### src/rtl/front_panel_sequencer.sv
// rtl/front_panel_sequencer.sv - Altair front-panel command sequencer and memory-port arbiter
module front_panel_sequencer #(
    parameter int DEBOUNCE_CYCLES = 16,
    parameter int RESET_CYCLES    = 8
) (
    input  logic        clk,
    input  logic        reset,
    input  logic        on_off_sw,
    input  logic        stop_run_sw,
    input  logic        step_sw,
    input  logic        examine_sw,
    input  logic        examine_next_sw,
    input  logic        deposit_sw,
    input  logic        deposit_next_sw,
    input  logic        reset_sw,
    input  logic        clear_sw,
    input  logic [7:0]  sense_addr_sw,
    input  logic [7:0]  data_addr_sw,
    input  logic        cpu_idle,
    output logic        cpu_run,
    output logic        cpu_step,
    output logic        cpu_reset,
    output logic        io_clear,
    output logic        panel_owns_bus,
    output logic        mem_req,
    output logic        mem_we,
    output logic [15:0] mem_addr,
    output logic [7:0]  mem_wdata,
    input  logic        mem_ack,
    input  logic [7:0]  mem_rdata,
    output logic [15:0] panel_addr,
    output logic [7:0]  panel_data,
    output logic        wait_led
);
    localparam int NSW  = 8;
    localparam int DB_W = $clog2(DEBOUNCE_CYCLES + 1);
    localparam int RC_W = $clog2(RESET_CYCLES + 1);

    typedef enum logic [2:0] {S_IDLE, S_GRANT, S_EXAM, S_DEP, S_READBACK, S_STEP, S_RST} state_t;
    typedef enum logic [2:0] {OP_EXAM, OP_EXAM_NEXT, OP_DEP, OP_DEP_NEXT, OP_STEP} op_t;

    logic                     rst;
    logic [NSW-1:0]           raw_sw;
    logic [NSW-1:0]           sync1_q, sync1_d, sync2_q, sync2_d, stable_q, stable_d;
    logic [NSW-2:0]           prev_q, prev_d, evt;
    logic [NSW-1:0][DB_W-1:0] cnt_q, cnt_d;
    state_t                   state_q, state_d;
    op_t                      op_q, op_d;
    logic [RC_W-1:0]          rst_cnt_q, rst_cnt_d;
    logic                     seen_busy_q, seen_busy_d;
    logic                     cpu_step_q, cpu_step_d, cpu_reset_q, cpu_reset_d;
    logic                     io_clear_q, io_clear_d, owns_q, owns_d;
    logic                     mem_req_q, mem_req_d, mem_we_q, mem_we_d;
    logic [15:0]              mem_addr_q, mem_addr_d;
    logic [7:0]               mem_wdata_q, mem_wdata_d, panel_data_q, panel_data_d;
    logic                     run_lvl, ack;

    assign rst    = reset | on_off_sw;
    // bit 7 is the stop/run level; bits 6..0 are momentary switches in rising priority
    assign raw_sw = {stop_run_sw, reset_sw, clear_sw, deposit_next_sw, deposit_sw,
                     examine_next_sw, examine_sw, step_sw};

    always_comb begin
        sync1_d  = raw_sw;
        sync2_d  = sync1_q;
        prev_d   = stable_q[NSW-2:0];
        stable_d = stable_q;
        cnt_d    = cnt_q;
        for (int i = 0; i < NSW; i++) begin
            if (sync2_q[i] == stable_q[i]) begin
                cnt_d[i] = '0;
            end else if (cnt_q[i] == DB_W'(DEBOUNCE_CYCLES - 1)) begin
                stable_d[i] = sync2_q[i];
                cnt_d[i]    = '0;
            end else begin
                cnt_d[i] = cnt_q[i] + 1'b1;
            end
        end
    end

    assign evt     = stable_q[NSW-2:0] & ~prev_q;
    assign run_lvl = stable_q[NSW-1];
    assign cpu_run = run_lvl && (state_q == S_IDLE);
    assign ack     = mem_ack && mem_req_q;

    always_comb begin
        state_d      = state_q;
        op_d         = op_q;
        rst_cnt_d    = rst_cnt_q;
        seen_busy_d  = seen_busy_q;
        cpu_step_d   = 1'b0;
        io_clear_d   = 1'b0;
        cpu_reset_d  = cpu_reset_q;
        owns_d       = owns_q;
        mem_req_d    = mem_req_q;
        mem_we_d     = mem_we_q;
        mem_addr_d   = mem_addr_q;
        mem_wdata_d  = mem_wdata_q;
        panel_data_d = panel_data_q;
        case (state_q)
            S_IDLE: begin
                if (evt[5]) begin
                    io_clear_d = 1'b1;
                end else if (!cpu_run) begin
                    if (evt[4])      begin op_d = OP_DEP_NEXT;  state_d = S_GRANT; end
                    else if (evt[3]) begin op_d = OP_DEP;       state_d = S_GRANT; end
                    else if (evt[2]) begin op_d = OP_EXAM_NEXT; state_d = S_GRANT; end
                    else if (evt[1]) begin op_d = OP_EXAM;      state_d = S_GRANT; end
                    else if (evt[0]) begin op_d = OP_STEP;      state_d = S_GRANT; end
                end
            end
            S_GRANT: begin
                if (cpu_idle) begin
                    if (op_q == OP_STEP) begin
                        cpu_step_d  = 1'b1;
                        seen_busy_d = 1'b0;
                        state_d     = S_STEP;
                    end else begin
                        owns_d    = 1'b1;
                        mem_req_d = 1'b1;
                        mem_we_d  = (op_q == OP_DEP) || (op_q == OP_DEP_NEXT);
                        case (op_q)
                            OP_EXAM:                   mem_addr_d = {sense_addr_sw, data_addr_sw};
                            OP_EXAM_NEXT, OP_DEP_NEXT: mem_addr_d = mem_addr_q + 16'd1;
                            default:                   mem_addr_d = mem_addr_q;
                        endcase
                        if (mem_we_d) begin
                            mem_wdata_d = data_addr_sw;
                            state_d     = S_DEP;
                        end else begin
                            state_d = S_EXAM;
                        end
                    end
                end
            end
            S_EXAM: begin
                if (ack) begin
                    panel_data_d = mem_rdata;
                    mem_req_d    = 1'b0;
                    owns_d       = 1'b0;
                    state_d      = S_IDLE;
                end
            end
            S_DEP: begin
                if (ack) begin
                    mem_req_d = 1'b0;
                    mem_we_d  = 1'b0;
                    state_d   = S_READBACK;
                end
            end
            S_READBACK: begin
                // one idle cycle between the write and the read keeps requests distinct
                if (!mem_req_q) begin
                    mem_req_d = 1'b1;
                end else if (ack) begin
                    panel_data_d = mem_rdata;
                    mem_req_d    = 1'b0;
                    owns_d       = 1'b0;
                    state_d      = S_IDLE;
                end
            end
            S_STEP: begin
                if (!cpu_idle) begin
                    seen_busy_d = 1'b1;
                end else if (seen_busy_q) begin
                    state_d = S_IDLE;
                end
            end
            S_RST: begin
                if (rst_cnt_q == RC_W'(RESET_CYCLES - 1)) begin
                    cpu_reset_d = 1'b0;
                    state_d     = S_IDLE;
                end else begin
                    rst_cnt_d = rst_cnt_q + 1'b1;
                end
            end
            default: state_d = S_IDLE;
        endcase
        if (evt[6]) begin
            state_d      = S_RST;
            rst_cnt_d    = '0;
            cpu_reset_d  = 1'b1;
            cpu_step_d   = 1'b0;
            io_clear_d   = 1'b0;
            owns_d       = 1'b0;
            mem_req_d    = 1'b0;
            mem_we_d     = 1'b0;
            mem_addr_d   = 16'h0000;
            panel_data_d = 8'h00;
        end
    end

    always_ff @(posedge clk) begin
        if (rst) begin
            sync1_q      <= '0;
            sync2_q      <= '0;
            stable_q     <= '0;
            prev_q       <= '0;
            cnt_q        <= '0;
            state_q      <= S_IDLE;
            op_q         <= OP_EXAM;
            rst_cnt_q    <= '0;
            seen_busy_q  <= 1'b0;
            cpu_step_q   <= 1'b0;
            cpu_reset_q  <= 1'b0;
            io_clear_q   <= 1'b0;
            owns_q       <= 1'b0;
            mem_req_q    <= 1'b0;
            mem_we_q     <= 1'b0;
            mem_addr_q   <= 16'h0000;
            mem_wdata_q  <= 8'h00;
            panel_data_q <= 8'h00;
        end else begin
            sync1_q      <= sync1_d;
            sync2_q      <= sync2_d;
            stable_q     <= stable_d;
            prev_q       <= prev_d;
            cnt_q        <= cnt_d;
            state_q      <= state_d;
            op_q         <= op_d;
            rst_cnt_q    <= rst_cnt_d;
            seen_busy_q  <= seen_busy_d;
            cpu_step_q   <= cpu_step_d;
            cpu_reset_q  <= cpu_reset_d;
            io_clear_q   <= io_clear_d;
            owns_q       <= owns_d;
            mem_req_q    <= mem_req_d;
            mem_we_q     <= mem_we_d;
            mem_addr_q   <= mem_addr_d;
            mem_wdata_q  <= mem_wdata_d;
            panel_data_q <= panel_data_d;
        end
    end

    assign cpu_step       = cpu_step_q;
    assign cpu_reset      = cpu_reset_q;
    assign io_clear       = io_clear_q;
    assign panel_owns_bus = owns_q;
    assign mem_req        = mem_req_q;
    assign mem_we         = mem_we_q;
    assign mem_addr       = mem_addr_q;
    assign mem_wdata      = mem_wdata_q;
    assign panel_addr     = mem_addr_q;
    assign panel_data     = panel_data_q;
    assign wait_led       = ~cpu_run;
endmodule

### config.mk
export PLATFORM = asap7
export DESIGN_NAME = front_panel_sequencer
export DESIGN_NICKNAME = d
export VERILOG_FILES = /design/src/rtl/front_panel_sequencer.sv
export SDC_FILE = /design/constraint.sdc
export NUM_CORES = 1
export LEC_CHECK = 0
export BUFFER_PORTS_ARGS = -buffer_cell BUFx4_ASAP7_75t_R
export CORE_MARGIN = 3
export CORE_UTILIZATION = 53
export CORNER = BC
export CTS_BUF_LIST = BUFx4_ASAP7_75t_R
export CTS_CLUSTER_DIAMETER = 8
export DETAILED_ROUTE_END_ITERATION = 10
export GPL_ROUTABILITY_DRIVEN = 0
export HOLD_SLACK_MARGIN = 10.0
export PLACE_DENSITY = 0.77
export REMOVE_ABC_BUFFERS = 1
export SLEW_MARGIN = 5
export SYNTH_ARGS = -nofsm -noshare
export SYNTH_HDL_FRONTEND = slang
export SYNTH_SLANG_ARGS = --single-unit
### constraint.sdc
# times in ps, capacitances in fF
create_clock -name clk -period 230 [get_ports clk]
set_input_delay 11.5 -clock clk [delete_from_list [all_inputs] [get_ports clk]]
set_output_delay 11.5 -clock clk [all_outputs]
set_load 0.5 [all_outputs]
### asap7_excerpts/config.mk
# From asap7/config.mk (excerpt)
# The design's config.mk overrides what is set with ?=.
export DONT_USE_CELLS          = *x1p*_ASAP7* *xp*_ASAP7*
export DONT_USE_CELLS          += SDF* ICG*
export IO_PLACER_H             ?= M4
export IO_PLACER_V             ?= M5
export PLACE_DENSITY ?= 0.60
export MIN_ROUTING_LAYER       ?= M2
export MIN_CLK_ROUTING_LAYER   ?= M4
export MAX_ROUTING_LAYER       ?= M7
### asap7_excerpts/tech.lef
# From asap7/lef/asap7_tech_1x_201209.lef (excerpt)
LAYER M2
  TYPE ROUTING ;
  DIRECTION HORIZONTAL ;
  WIDTH 0.018 ;
  PITCH 0.045 0.036 ;
END M2
LAYER M3
  TYPE ROUTING ;
  DIRECTION VERTICAL ;
  PITCH 0.036 ;
  WIDTH 0.018 ;
END M3
LAYER M4
  TYPE ROUTING ;
  DIRECTION HORIZONTAL ;
  PITCH 0.048 ;
  WIDTH 0.024 ;
END M4
LAYER M5
  TYPE ROUTING ;
  DIRECTION VERTICAL ;
  PITCH 0.048 ;
  WIDTH 0.024 ;
END M5
LAYER M6
  TYPE ROUTING ;
  DIRECTION HORIZONTAL ;
  PITCH 0.064 ;
  WIDTH 0.032 ;
END M6
LAYER M7
  TYPE ROUTING ;
  DIRECTION VERTICAL ;
  PITCH 0.064 ;
  WIDTH 0.032 ;
  TYPE ROUTING ;
  DIRECTION VERTICAL ;
END M7
# From asap7/lef/asap7sc7p5t_28_R_1x_220121a.lef (excerpt)
SITE asap7sc7p5t
  CLASS CORE ;
  SIZE 0.054 BY 0.270 ;
END asap7sc7p5t
### asap7_excerpts/setRC.tcl
# From asap7/setRC.tcl (excerpt)
# Resistance in kohm and capacitance in fF, per um of wire. Final timing uses extracted values instead.
set_layer_rc -layer M2 -resistance 4.62311E-02 -capacitance 1.84542E-01
set_layer_rc -layer M3 -resistance 3.63251E-02 -capacitance 1.53955E-01
set_layer_rc -layer M4 -resistance 2.03083E-02 -capacitance 1.89434E-01
set_layer_rc -layer M5 -resistance 1.93005E-02 -capacitance 1.71593E-01
set_layer_rc -layer M6 -resistance 1.18619E-02 -capacitance 1.76146E-01
set_layer_rc -layer M7 -resistance 1.25311E-02 -capacitance 1.47030E-01
set_wire_rc -signal -resistance 3.23151E-02 -capacitance 1.73323E-01
set_wire_rc -clock -resistance 5.13971E-02 -capacitance 1.44549E-01
### asap7_excerpts/cells.lib
/* Excerpt of the cell library that the flow read, with its values unchanged. It holds, for a
   selection of cell families, the type with the most instances after synthesis of run 1. Some cells
   of the worst setup path after layout of run 1 are included. Delay tables are given for some arcs
   of that path, cut to the rows and columns near its slews and loads. All files have the units and
   conditions of the first. Other cells, attributes and tables are omitted. */
/* asap7/lib/NLDM/asap7sc7p5t_INVBUF_RVT_FF_nldm_220122.lib.gz */
library (asap7sc7p5t_INVBUF_RVT_FF_nldm_211120) {
  delay_model : table_lookup;
  capacitive_load_unit (1,ff);
  leakage_power_unit : "1pW";
  time_unit : "1ps";
  voltage_unit : "1V";
  input_threshold_pct_fall : 50;
  input_threshold_pct_rise : 50;
  nom_temperature : 0;
  nom_voltage : 0.77;
  output_threshold_pct_fall : 50;
  output_threshold_pct_rise : 50;
  slew_lower_threshold_pct_fall : 10;
  slew_lower_threshold_pct_rise : 10;
  slew_upper_threshold_pct_fall : 90;
  slew_upper_threshold_pct_rise : 90;
  operating_conditions (PVT_0P77V_0C) {
    process : 1;
    temperature : 0;
    voltage : 0.77;
  }
  lu_table_template (delay_template_7x7_x1) {
    variable_1 : input_net_transition;
    variable_2 : total_output_net_capacitance;
  }
  cell (BUFx4_ASAP7_75t_R) {
    area : 0.10206;
    pin (Y) {
      direction : output;
      function : "A";
      max_capacitance : 184.32;
      timing () {
        related_pin : "A";
        timing_sense : positive_unate;
        timing_type : combinational;
        cell_fall (delay_template_7x7_x1) {
          index_1 ("5, 10");
          index_2 ("2.88, 5.76");
          values ( \
            "18.9473, 21.5124", \
            "20.4529, 23.065" \
          );
        }
      }
    }
    pin (A) {
      direction : input;
      capacitance : 0.581966;
      rise_capacitance : 0.581966;
      fall_capacitance : 0.581489;
    }
  }
  cell (INVx1_ASAP7_75t_R) {
    area : 0.04374;
    leakage_power () {
      value : 32.6162;
    }
    pin (Y) {
      direction : output;
      function : "!A";
      max_capacitance : 46.08;
      timing () {
        related_pin : "A";
        timing_sense : negative_unate;
        timing_type : combinational;
        cell_fall (delay_template_7x7_x1) {
          index_1 ("10, 20");
          index_2 ("0.72, 1.44");
          values ( \
            "5.91043, 7.93671", \
            "7.4414, 10.1602" \
          );
        }
      }
    }
    pin (A) {
      direction : input;
      capacitance : 0.683716;
      rise_capacitance : 0.683678;
      fall_capacitance : 0.683716;
    }
  }
}
/* asap7/lib/NLDM/asap7sc7p5t_SIMPLE_RVT_FF_nldm_211120.lib.gz */
library (asap7sc7p5t_SIMPLE_RVT_FF_nldm_250407) {
  lu_table_template (delay_template_7x7) {
    variable_1 : input_net_transition;
    variable_2 : total_output_net_capacitance;
  }
  cell (AND3x1_ASAP7_75t_R) {
    area : 0.08748;
    cell_leakage_power : 64.4823;
    leakage_power () {
      value : 64.4823;
    }
    pin (Y) {
      direction : output;
      function : "(A * B * C)";
      max_capacitance : 46.08;
      timing () {
        related_pin : "C";
        timing_sense : positive_unate;
        timing_type : combinational;
        cell_rise (delay_template_7x7) {
          index_1 ("10, 20");
          index_2 ("1.44, 2.88, 5.76");
          values ( \
            "20.4043, 24.8589, 32.8505", \
            "21.6116, 26.0782, 34.0846" \
          );
        }
      }
    }
    pin (A) {
      direction : input;
      capacitance : 0.653322;
      rise_capacitance : 0.652422;
      fall_capacitance : 0.653322;
    }
    pin (B) {
      direction : input;
      capacitance : 0.612447;
      rise_capacitance : 0.612447;
      fall_capacitance : 0.601276;
    }
    pin (C) {
      direction : input;
      capacitance : 0.645417;
      rise_capacitance : 0.645417;
      fall_capacitance : 0.633478;
    }
  }
}
/* asap7/lib/NLDM/asap7sc7p5t_SEQ_RVT_FF_nldm_220123.lib */
library (asap7sc7p5t_SEQ_RVT_FF_nldm_220123) {
  lu_table_template (delay_template_7x7) {
    variable_1 : input_net_transition;
    variable_2 : total_output_net_capacitance;
  }
  cell (DFFHQNx1_ASAP7_75t_R) {
    area : 0.2916;
    leakage_power () {
      value : 150.698;
    }
    pin (QN) {
      direction : output;
      function : "IQN";
      max_capacitance : 46.08;
      timing () {
        related_pin : "CLK";
        timing_sense : non_unate;
        timing_type : rising_edge;
        cell_rise (delay_template_7x7) {
          index_1 ("5, 10, 20, 40");
          index_2 ("2.88, 5.76");
          values ( \
            "42.5329, 51.6495", \
            "44.0722, 53.2093", \
            "46.6707, 55.7888", \
            "50.3807, 59.4977" \
          );
        }
      }
    }
    pin (CLK) {
      direction : input;
      capacitance : 0.52201;
      rise_capacitance : 0.517449;
      fall_capacitance : 0.52201;
    }
    pin (D) {
      direction : input;
      capacitance : 0.62135;
      rise_capacitance : 0.62135;
      fall_capacitance : 0.619256;
    }
    ff (IQN,IQNN) {
      clocked_on : "CLK";
      next_state : "!D";
    }
  }
}
; Cells and area after synthesis of run 1, for the excerpt's cell types
[synth_cell_usage]
columns = cell, count, area_um2
row1 = DFFHQNx1, 120, 34.992
row2 = INVx1, 72, 3.149
row3 = AND3x1, 54, 4.724
row4 = types not in the excerpt (27), 335, 33.840
row5 = all cells, 581, 76.705

; Worst setup path after layout of run 1, arc by arc
; Extracted parasitics: loads include the wires, and delays are computed at the effective capacitance, not at the whole load.
[layout_launch]
path_kind = register to output
launch_clk_at_ps = 55.1
[layout_arcs]
columns = cell, pins, edges, input_wire_delay_ps, input_slew_ps, fanout, output_load_fF, arc_delay_ps
row1 = DFFHQNx1, CLK -> QN, rise -> rise, 0.0, 17.6, 6, 4.74, 51.7
row2 = BUFx3, A -> Y, rise -> rise, 0.4, 37.8, 5, 4.04, 21.7
row3 = AND3x1, C -> Y, rise -> rise, 0.3, 12.5, 5, 3.60, 27.0
row4 = AND2x2, B -> Y, rise -> rise, 0.3, 26.9, 3, 2.43, 21.5
row5 = INVx1, A -> Y, rise -> fall, 0.2, 11.8, 1, 0.76, 6.3
row6 = BUFx4, A -> Y, fall -> fall, 0.1, 7.0, 1, 0.79, 17.7
[layout_path_end]
arrival_ps = 202.4
required_time_ps = 218.5
path_slack_ps = 16.1

==> summary.log, run 1 <==
qor: logic_synthesis.synth-seq-area-share 45.6%
qor: timing.finalCritPeriodShare 93.0%
qor: clock_network.clockBufferDepth 2
qor: logic_synthesis.synth_top_cells_by_area DFFHQNx1 (46%), AND3x1 (6.2%), AND2x2 (4.8%)
qor: logic_synthesis.synth_seq_cells 120
qor: worst_setup_path.slowest_stage DFFHQNx1
qor: worst_setup_path.critPathMaxFanout 6
qor: power_and_ir_drop.vdd.ir_drop.worst 0.00508 V
qor: logic_synthesis.synth_commonest_cells DFFHQNx1 (120), INVx1 (72), AND3x1 (54), AND2x2 (42), BUFx2 (35)
qor: grt.grt_usage 6.14%
qor: clock_network.clock_latency_of_the_later_clocked_register_in_the_worst_skew_pair 56 ps
qor: detailed_routing.ant_nets 0
qor: timing.fin_tns_setup 0 ps
qor: cells_and_area.antennaDiodeCount 0
qor: clock_network.cts-hold-fix-buffers 104
qor: timing.postLayoutSetupSlackWorst 16.1 ps
qor: worst_setup_path.worst-path-buf-inv 3
qor: logic_synthesis.syn_area_per_cell 0.132 um^2
qor: logic_synthesis.synth_cell_types 30
qor: timing.fmaxAchievable 4.68 GHz
qor: die.initial_utilization 55.1%
qor: power_and_ir_drop.p_per_area 14400 nW/um^2
qor: clock_network.htree_num_levels 4
qor: timing.finalSetupViolations 0
qor: detailed_routing.routed_via_density 6.55
qor: timing.drv_slew 0
qor: worst_setup_path.critPathMaxStageDelay 52 ps
qor: logic_synthesis.synth_cells 581
qor: flow_run.cap_viol_max_count 0
qor: logic_synthesis.synth_ff_type DFFHQNx1
qor: clock_network.post_cts.repair.setup_buffers 0
qor: worst_setup_path.critPathLaunchType flip-flop
qor: logic_synthesis.yosysMostFrequentCell DFFHQNx1
qor: worst_setup_path.critPathKind reg2out
qor: timing.hold_violations 0
qor: worst_setup_path.crit_chain BUFx3 -> AND3x1 -> AND2x2 -> INVx1 -> BUFx4
qor: placed_design.place.port_buffers 92
qor: timing.grt_setup_unrepaired false
qor: placed_design.dp.cells 746
qor: worst_setup_path.crit_path_end_kind output pin
qor: clock_network.cts.clk_slew.worst_paths 18 ps
qor: die.coreArea 139 um^2
qor: clock_network.clock_tree_from_tritoncts done
qor: detailed_routing.remaining_drc_errors 0
qor: power_and_ir_drop.static_leakage 66.9 nW
qor: worst_setup_path.timing.critical_path.required 219 ps
qor: die.die_w 18.0 um
qor: power_and_ir_drop.power 1.42 mW
qor: placed_design.dp_hpwl 1.20 mm
qor: detailed_routing.detailroute.via_count 5780
qor: die.core.rowCount 43
qor: die.floorplan.die_area 325 um^2
qor: worst_setup_path.cp_top_family flip-flops
qor: min_path.timing.hold.worst.class in2reg
qor: grt.grt_pass1_wl 2.62 mm
qor: grt.grt_pass1_vias 5468
qor: cells_and_area.stdcell_count 883
qor: clock_network.numClockSinks 120
qor: die.top_level_ports 93
qor: logic_synthesis.share_of_synthesized_registers_carrying_an_async_set_or_reset 0%
qor: logic_synthesis.synth_top_cell_by_area DFFHQNx1
qor: cells_and_area.drive_gt1_share 47.2%
qor: grt.largest_net_degree_at_the_start_of_global_routing 35
qor: cells_and_area.areaGrowthSynthToFinish 28.8%
qor: timing.finalWorstPathRequiredPeriod 214 ps
qor: detailed_routing.routedWlPerCell 1.86 um
qor: detailed_routing.m4_length 146 um
qor: run_status.run_status complete, no violations
qor: timing.finalHoldWorstSlack 12.1 ps
qor: logic_synthesis.synth.top_cell.area_share 45.6%
qor: timing.skew 4.36 ps
qor: clock_network.ctsResizeCount 0
qor: logic_synthesis.post_synth_instance_area 76.7 um^2
qor: die.dieHeight 18.0 um
qor: detailed_routing.drt-pass1-iter-count 4
qor: timing.max_slew.worst_pin.slew 93.1 ps
qor: timing.slew-limit-headroom 70.9%
qor: placed_design.pre_cts_ws 14.1 ps
qor: worst_setup_path.worstPathArrival 202 ps
qor: detailed_routing.drt_iter0_drc 108
qor: cells_and_area.final_nets 821
qor: logic_synthesis.yosys_warnings 1
qor: grt.grt-ovfl-total 0
qor: detailed_routing.route.final.wire_length 1.64 mm
qor: detailed_routing.wirelength_m2 639 um
qor: clock_network.cts_buffers 17
qor: detailed_routing.m3_length 757 um
qor: clock_network.clockRootBuffer BUFx4
-- layout by cell type (no fill, tap or decap) --
master / n
AND2x2: 42
AND3x1: 54
AND4x1: 3
AND4x2: 1
AND5x1: 1
AO21x1: 31
AO221x1: 2
AO22x1: 11
AO32x1: 7
AOI211x1: 4
AOI21x1: 10
BUFx2: 105
BUFx3: 22
BUFx4: 109
BUFx6f: 2
DFFHQNx1: 120
INVx1: 72
INVx2: 3
INVx3: 4
INVx4: 6
INVx6: 3
NAND2x1: 21
NOR2x1: 18
OA211x2: 28
OA21x2: 17
OA22x2: 1
OA31x2: 1
OAI21x1: 27
OAI22x1: 1
OR2x2: 13
OR3x1: 31
OR4x1: 8
OR4x2: 1
OR5x2: 1
XOR2x2: 17
-- cell type report --
cell class / count / area, um^2
Clock buffer: 17 / 1.74
Clock inverter: 15 / 1.28
Fill cell: 688 / 40.4
Inverter: 73 / 3.21
Multi-Input combinational cell: 351 / 35.8
Sequential cell: 120 / 35.0
Tap cell: 86 / 2.51
Timing Repair Buffer: 221 / 19.3
-- path summary, 6_finish.rpt --
check	startpoint	endpoint	slack [ps]	cells after the start
worst min-delay path	cpu_idle	cpu_step	12	5
worst max-delay path	state_q[1]	wait_led	16	5
worst max register to register	mem_addr[4]	mem_addr[15]	17	6
worst min register to register	sync1_q[2]	sync2_q[2]	32	1
-- where the power goes --
group / switching, mW / internal [mW] / total, mW
sequential: 0.00191 / 0.787 / 0.789
combinational: 0.0302 / 0.0549 / 0.0852
clock: 0.337 / 0.214 / 0.551
-- state kept, by name (all words and copies together), names as in the netlist --
register        count
prev_q              7
sync2_q             8
panel_data          8
cpu_step            1
rst_cnt_q           4
cpu_reset           1
cnt_q              40
stable_q            8
mem_req             1
io_clear            1
mem_wdata           8
mem_we              1
sync1_q             8
op_q                3
state_q             3
mem_addr           16
panel_owns_bus      1
seen_busy_q         1
-- worst reg2reg max path, stage delays in order (launching register included) --
cell and delay, ps:
DFFHQNx1 39, OR5x2 43, OR4x1 35, OR3x1 29, OR3x1 24, NAND2x1 10, AND4x2 26
-- through the flow --
stage / utilization, % / area [um^2]
finish: 71.0 / 98.8
global route: 71.0 / 98.8
CTS: 70.9 / 98.7
detailed placement: 63.3 / 88.1
global placement: 63.3 / 88.1
floorplan: - / 74.0
-- routing by layer --
| layer | vias to the layer above | share of wire (%) | track usage (%) |
|---|---|---|---|
| M2 | 3038 | 39 | 13.4 |
| M1 | 2371 | - | - |
| M5 | 4 | 6.0 | 2.69 |
| M6 | 2 | 0 | 0 |
| M3 | 283 | 46 | 11.7 |
| M4 | 82 | 8.9 | 2.20 |
| M7 | - | 0 | 0 |
-- cells by family after synthesis --
kind of cell | after synthesis | share of synthesized area (%)
AO/OA/AOI/OAI | 140 | 20.6
AND/OR/NAND/NOR | 194 | 22.5
XOR/XNOR | 17 | 3.55
flip-flops | 120 | 45.6
buffers and inverters | 110 | 7.74
(Power assumes the default switching activity.)
==> run 2: changes to the inputs <==
Settings changed: BUFFER_PORTS_ARGS -buffer_cell BUFx4_ASAP7_75t_R to -buffer_cell BUFx2_ASAP7_75t_R, CELL_PAD_IN_SITES_DETAIL_PLACEMENT set to 2, CELL_PAD_IN_SITES_GLOBAL_PLACEMENT set to 2, CORE_UTILIZATION 53 to 35, PLACE_DENSITY 0.77 to 0.78.
==> run 2 against run 1 <==
  * Sequential power hardly changed
  * Hold slack better by 0.71 ps
  * Sequential share of layout area is 0.65 points higher
  * Fmax is 3.4% lower
  * Non-clock buffer count is 7 higher
  * Clock skew is 0.85 ps lower
  * Design area is 1.8% lower
  * First-iteration DRC count is 5.6% higher
  * Utilization is 25 points lower
  * Register-to-register slack worse by 8 ps
  * Critical path depth is 1 higher
==> summary.log, run 2 (synthesized netlist as in run 1, its figures left out) <==
qor: grt.largest_net_degree_at_the_start_of_global_routing 35 [unchanged]
qor: flow_run.cap_viol_max_count 0 [unchanged]
qor: cells_and_area.max_flop_register cnt_q
qor: die.floorplan.die_area 433 um^2 [+33%]
qor: detailed_routing.routedWlPerCell 2.24 um [+21%]
qor: cells_and_area.most-common-layout-cells BUFx2 (207), DFFHQNx1 (120), INVx1 (72)
qor: timing.fin_tns_setup 0 ps [unchanged]
qor: detailed_routing.m3_length 1.05 mm [+39%]
qor: worst_setup_path.worstPathArrival 268 ps [+66 ps]
qor: clock_network.cts-hold-fix-buffers 110 [+5.8%]
qor: clock_network.clockBufferDepth 2 [unchanged]
qor: clock_network.cts.clk_slew.worst_paths 18 ps [about the same]
qor: clock_network.clock_latency_of_the_later_clocked_register_in_the_worst_skew_pair 55 ps [about the same]
qor: worst_setup_path.critPathMostFrequentCell OR3x1
qor: cells_and_area.drive_gt1_share 47.6% [+0.46 points]
qor: timing.finalCritPeriodShare 96.3% [+3.3 points]
qor: timing.hold_violations 0 [unchanged]
qor: min_path.timing.hold.worst.class in2reg
qor: timing.postLayoutSetupSlackWorst 8.60 ps [-7.51 ps]
qor: worst_setup_path.critPathMaxFanout 5 [-1]
qor: timing.slew-limit-headroom 71.2% [+0.31 points]
qor: run_status.run_status complete, no violations
qor: clock_network.clockRootBuffer BUFx4
qor: power_and_ir_drop.static_leakage 63.5 nW [-5.1%]
qor: timing.fmaxAchievable 4.52 GHz [-3.4%]
qor: power_and_ir_drop.p_per_area 14500 nW/um^2 [+0.50%]
qor: detailed_routing.wirelength_m2 796 um [+25%]
qor: die.coreArea 211 um^2 [+52%]
qor: timing.finalHoldWorstSlack 12.8 ps [+0.706 ps]
qor: die.dieHeight 20.8 um [+15%]
qor: worst_setup_path.slowest_stage OR5x2
qor: timing.skew 3.50 ps [-0.855 ps]
qor: clock_network.htree_num_levels 4 [unchanged]
qor: detailed_routing.remaining_drc_errors 0 [unchanged]
qor: worst_setup_path.critPathKind reg2reg
qor: grt.grt_pass1_vias 6022 [+10%]
qor: detailed_routing.ant_nets 0 [unchanged]
qor: cells_and_area.final_common_cell BUFx2
qor: timing.drv_slew 0 [unchanged]
qor: placed_design.dp_hpwl 1.39 mm [+15%]
qor: cells_and_area.antennaDiodeCount 0 [unchanged]
qor: power_and_ir_drop.p_int 1.05 mW [-0.60%]
qor: clock_network.cts_buffers 17 [unchanged]
qor: die.die_w 20.8 um [+15%]
qor: clock_network.clock_tree_from_tritoncts done
qor: cells_and_area.largest_register_ff_count 40 [unchanged]
qor: detailed_routing.routed_via_density 6.45 [-1.5%]
qor: die.core.rowCount 53 [+23%]
qor: cells_and_area.areaGrowthSynthToFinish 26.4%
qor: power_and_ir_drop.power.sequential.fraction 56.1% [+0.8 points]
qor: power_and_ir_drop.share_comb_of_total_power 5.7% [-0.3 points]
qor: detailed_routing.m4_length 132 um [-9.6%]
qor: power_and_ir_drop.vdd.ir_drop.worst 0.00392 V [-23%]
qor: grt.grt-ovfl-total 0 [unchanged]
qor: detailed_routing.route.final.wire_length 2.04 mm [+24%]
qor: worst_setup_path.crit_chain OR5x2 -> OR4x1 -> OR3x1 -> OR3x1 -> NAND2x1 -> AND4x2
qor: clock_network.numClockSinks 120 [unchanged]
qor: worst_setup_path.crit_path_end_kind flip-flop
qor: grt.grt_usage 5.69% [-0.45 points]
qor: timing.max_slew.worst_pin.slew 92.2 ps [-0.988 ps]
qor: worst_setup_path.critPathLaunchType flip-flop
qor: clock_network.post_cts.repair.setup_buffers 0 [unchanged]
qor: detailed_routing.detailroute.via_count 5867 [+1.5%]
qor: clock_network.ctsResizeCount 0 [unchanged]
qor: power_and_ir_drop.power.net_switching 0.356 mW [-3.3%]
qor: timing.finalWorstPathRequiredPeriod 221 ps [+7.51 ps]
qor: detailed_routing.drt_iter0_drc 114 [+5.6%]
qor: die.initial_utilization 36.4% [-19 points]
qor: grt.grt_pass1_wl 3.16 mm [+21%]
qor: placed_design.pre_cts_ws 5.39 ps [-8.66 ps]
qor: timing.grt_setup_unrepaired false
qor: placed_design.place.port_buffers 92 [unchanged]
qor: die.top_level_ports 93 [unchanged]
qor: worst_setup_path.critPathMaxStageDelay 48 ps [-4 ps]
qor: power_and_ir_drop.power.clock.fraction 38.2% [-0.5 points]
qor: power_and_ir_drop.switching_share 25.4% [-0.53 points]
qor: timing.finalSetupViolations 0 [unchanged]
qor: cells_and_area.final_nets 828 [+0.85%]
qor: worst_setup_path.timing.critical_path.required 277 ps [+58 ps]
qor: detailed_routing.drt-pass1-iter-count 3 [-1]
run 2: area by class of cell:
| cell class | count | area, um^2 |
|---|---|---|
| multi-input cells | 351 | 35.8 |
| clock inverters | 14 | 1.04 |
| fillers | 1445 | 114 |
| clock buffers | 18 | 1.84 |
| repair buffers | 228 | 17.0 |
| flip-flops and latches | 120 | 35.0 |
| well taps | 106 | 3.09 |
| inverters | 73 | 3.21 |
run 2: routing by layer:
layer / vias to the layer above / part of all wire (%) / global-route usage, %
M5: 0 / 3.0 / 1.58
M2: 3201 / 39 / 11.8
M4: 65 / 6.5 / 1.95
M7: - / 0 / 0
M6: 0 / 0 / 0
M3: 216 / 51 / 12.1
M1: 2385 / - / -
run 2: worst paths after layout:
path / start / end / slack [ps] / depth (start not counted)
hold / removal: mem_rdata[3] / panel_data[3] / 13 / 5
setup reg to reg: mem_addr[3] / mem_addr[15] / 9 / 6
setup / recovery: mem_addr[3] / mem_addr[15] / 9 / 6
hold reg to reg: sync1_q[6] / sync2_q[6] / 33 / 1
run 2: power by group through the flow:
stage          sequential [mW]  combinational (mW)  clock (mW)
3_3_place_gp             0.818              0.0440           0
5_1_grt                  0.788              0.0845       0.572
6_report                 0.789              0.0805       0.537
4_1_cts                  0.789              0.0778       0.542
3_5_place_dp             0.818              0.0444           0
2_1_floorplan            0.818              0.0215           0
run 2: stage by stage:
stage / power (mW) / std cells / utilization [%] / instance area, um^2
after floorplan: 0.839 / 544 / - / 74.0
after global placement: 0.862 / 763 / 40.6 / 85.7
after detailed placement: 0.862 / 763 / 40.6 / 85.7
after CTS: 1.41 / 905 / 45.8 / 96.6
after global routing: 1.44 / 910 / 46.0 / 97.0
final: 1.41 / 910 / 46.0 / 97.0
run 2: critical path: cells and delay by family (launching register included):
kind / cells / cell delay [ps]
simple gates: 6 / 174
flops: 1 / 39
==> run 3: changes to the inputs <==
Settings changed: CAP_MARGIN set to 10, CORE_ASPECT_RATIO set to 1.1.
==> run 3 against run 2 <==
  * Combinational power fell by 1%
  * Non-clock buffer count down 5
  * Cell count is 0.11% lower
  * Critical endpoint unchanged
  * Largest power group unchanged
==> summary.log, run 3 (synthesized netlist as in run 1, its figures left out) <==
qor: die.floorplan.die_area 433 um^2 [about the same]
qor: timing.finalWorstPathRequiredPeriod 215 ps [-6.17 ps]
qor: power_and_ir_drop.static_leakage 62.9 nW [-0.91%]
qor: worst_setup_path.worstPathArrival 260 ps [-8 ps]
qor: grt.grt_pass1_wl 3.17 mm [+0.19%]
qor: power_and_ir_drop.p_per_area 14400 nW/um^2 [-0.54%]
qor: cells_and_area.final_common_cell BUFx2
qor: worst_setup_path.critPathLaunchType flip-flop
qor: worst_setup_path.crit_chain OR5x2 -> OR4x1 -> OR3x1 -> OR3x1 -> NAND2x1 -> AND4x2
qor: placed_design.place.port_buffers 92 [unchanged]
qor: clock_network.htree_num_levels 4 [unchanged]
qor: detailed_routing.m3_length 1.06 mm [+0.57%]
qor: timing.finalCritPeriodShare 93.6% [-2.7 points]
qor: cells_and_area.finalCoreUtilization 45.5% [-0.47 points]
qor: placed_design.dp_hpwl 1.41 mm [+1.9%]
qor: grt.largest_net_degree_at_the_start_of_global_routing 53 [+51%]
qor: grt.grt_usage 5.70% [+0.014 points]
qor: die.dieHeight 21.5 um [+3.5%]
qor: detailed_routing.detailroute.via_count 5820 [-0.80%]
qor: grt.grt-ovfl-total 0 [unchanged]
qor: detailed_routing.wirelength_m2 786 um [-1.3%]
qor: timing.slew-limit-headroom 71.6% [+0.37 points]
qor: die.core.rowCount 56 [+5.7%]
qor: timing.fin_tns_setup 0 ps [unchanged]
qor: power_and_ir_drop.vdd.ir_drop.worst 0.00386 V [-1.5%]
qor: timing.skew 4.47 ps [+0.972 ps]
qor: timing.hold_violations 0 [unchanged]
qor: clock_network.clockRootBuffer BUFx4
qor: worst_setup_path.cp_top_family simple AND/OR/NAND/NOR gates
qor: worst_setup_path.crit_path_end_kind flip-flop
qor: clock_network.clock_latency_of_the_later_clocked_register_in_the_worst_skew_pair 55 ps [about the same]
qor: detailed_routing.remaining_drc_errors 0 [unchanged]
qor: cells_and_area.areaGrowthSynthToFinish 25.9%
qor: min_path.timing.hold.worst.class in2reg
qor: clock_network.cts_buffers 17 [unchanged]
qor: die.initial_utilization 36.1% [-0.23 points]
qor: clock_network.clock_tree_from_tritoncts done
qor: worst_setup_path.worst-path-buf-inv 0 [unchanged]
qor: cells_and_area.max_flop_register cnt_q
qor: timing.grt_setup_unrepaired false
qor: power_and_ir_drop.power 1.39 mW [-0.94%]
qor: worst_setup_path.critPathMaxStageDelay 48 ps [about the same]
qor: cells_and_area.final_nets 823 [-0.60%]
qor: cells_and_area.drive_gt1_share 47.2% [-0.46 points]
qor: die.coreArea 212 um^2 [+0.63%]
qor: detailed_routing.route.final.wire_length 2.06 mm [+0.69%]
qor: flow_run.cap_viol_max_count 0 [unchanged]
qor: die.top_level_ports 93 [unchanged]
qor: run_status.run_status complete, no violations
qor: worst_setup_path.critPathKind reg2reg
qor: die.die_w 20.1 um [-3.3%]
qor: detailed_routing.drt_iter0_drc 99 [-13%]
qor: clock_network.post_cts.repair.setup_buffers 0 [unchanged]
qor: timing.finalHoldWorstSlack 13.3 ps [+0.509 ps]
qor: worst_setup_path.timing.critical_path.required 275 ps [-2 ps]
qor: detailed_routing.drt-pass1-iter-count 3 [unchanged]
qor: detailed_routing.ant_nets 0 [unchanged]
qor: cells_and_area.most-common-layout-cells BUFx2 (203), DFFHQNx1 (120), INVx1 (72)
qor: worst_setup_path.reg2reg_slack 15 ps [+6 ps]
qor: timing.drv_slew 0 [unchanged]
qor: detailed_routing.routed_via_density 6.40 [-0.69%]
qor: detailed_routing.m4_length 142 um [+7.6%]
qor: worst_setup_path.critPathMaxFanout 5 [unchanged]
qor: timing.fmaxAchievable 4.65 GHz [+2.9%]
qor: clock_network.cts.clk_slew.worst_paths 17 ps [about the same]
qor: clock_network.clockBufferDepth 2 [unchanged]
qor: timing.max_slew.worst_pin.slew 91.0 ps [-1.20 ps]
qor: detailed_routing.routedWlPerCell 2.26 um [+0.80%]
qor: cells_and_area.antennaDiodeCount 0 [unchanged]
qor: clock_network.numClockSinks 120 [unchanged]
qor: grt.grt_pass1_vias 6048 [+0.43%]
qor: worst_setup_path.critPathMostFrequentCell OR3x1
qor: cells_and_area.largest_register_ff_count 40 [unchanged]
qor: worst_setup_path.slowest_stage OR5x2
qor: timing.finalSetupViolations 0 [unchanged]
run 3: routing by layer:
metal / vias up / GRT usage [%] / part of all wire (%)
M7: - / 0 / 0
M6: 0 / 0 / 0
M5: 2 / 1.52 / 3.5
M4: 62 / 2.35 / 6.9
M3: 216 / 12.5 / 51
M2: 3167 / 11.1 / 38
M1: 2373 / - / -
run 3: through the flow:
stage | worst slack (ps) | cell area [um^2] | cells
2_1_floorplan | -17.5 | 74.0 | 544
3_3_place_gp | 15.6 | 85.8 | 768
3_5_place_dp | 13.5 | 85.8 | 768
4_1_cts | 15.3 | 96.4 | 906
5_1_grt | 8.77 | 96.6 | 909
6_report | 14.8 | 96.6 | 909
run 3: repair_timing:
action                                  in CTS  in global routing
endpoints found under the setup margin       0                  0
endpoints found under the hold margin       73                  3
hold buffers                               108                  3
gates resized for setup                      0                  0
run 3: power breakdown:
| group | leakage (nW) | switching [mW] | internal [mW] | total [mW] |
|---|---|---|---|---|
| registers | 19.8 | 0.00194 | 0.788 | 0.790 |
| clock network | 1.98 | 0.299 | 0.225 | 0.524 |
| logic | 41.2 | 0.0316 | 0.0477 | 0.0793 |
run 3: path summary, 6_finish.rpt:
kind,start,to,depth (start not counted)
max,mem_addr[4],mem_addr[15],6
min reg2reg,sync1_q[2],sync2_q[2],1
max reg2reg,mem_addr[4],mem_addr[15],6
min,mem_rdata[1],panel_data[1],5
run 3: final cells by class:
cell class              instances  area, um^2
well taps                     112        3.27
repair buffers                223        16.6
clock inverters                10       0.700
clock buffers                  20        2.04
inverters                      73        3.21
flip-flops and latches        120        35.0
fillers                      1404         116
multi-input cells             351        35.8
run 3: worst register-to-register path, delay by kind of cell, from the launching register on:
family,cells,stage delay (ps)
and+or+nand+nor,6,169
DFF,1,39
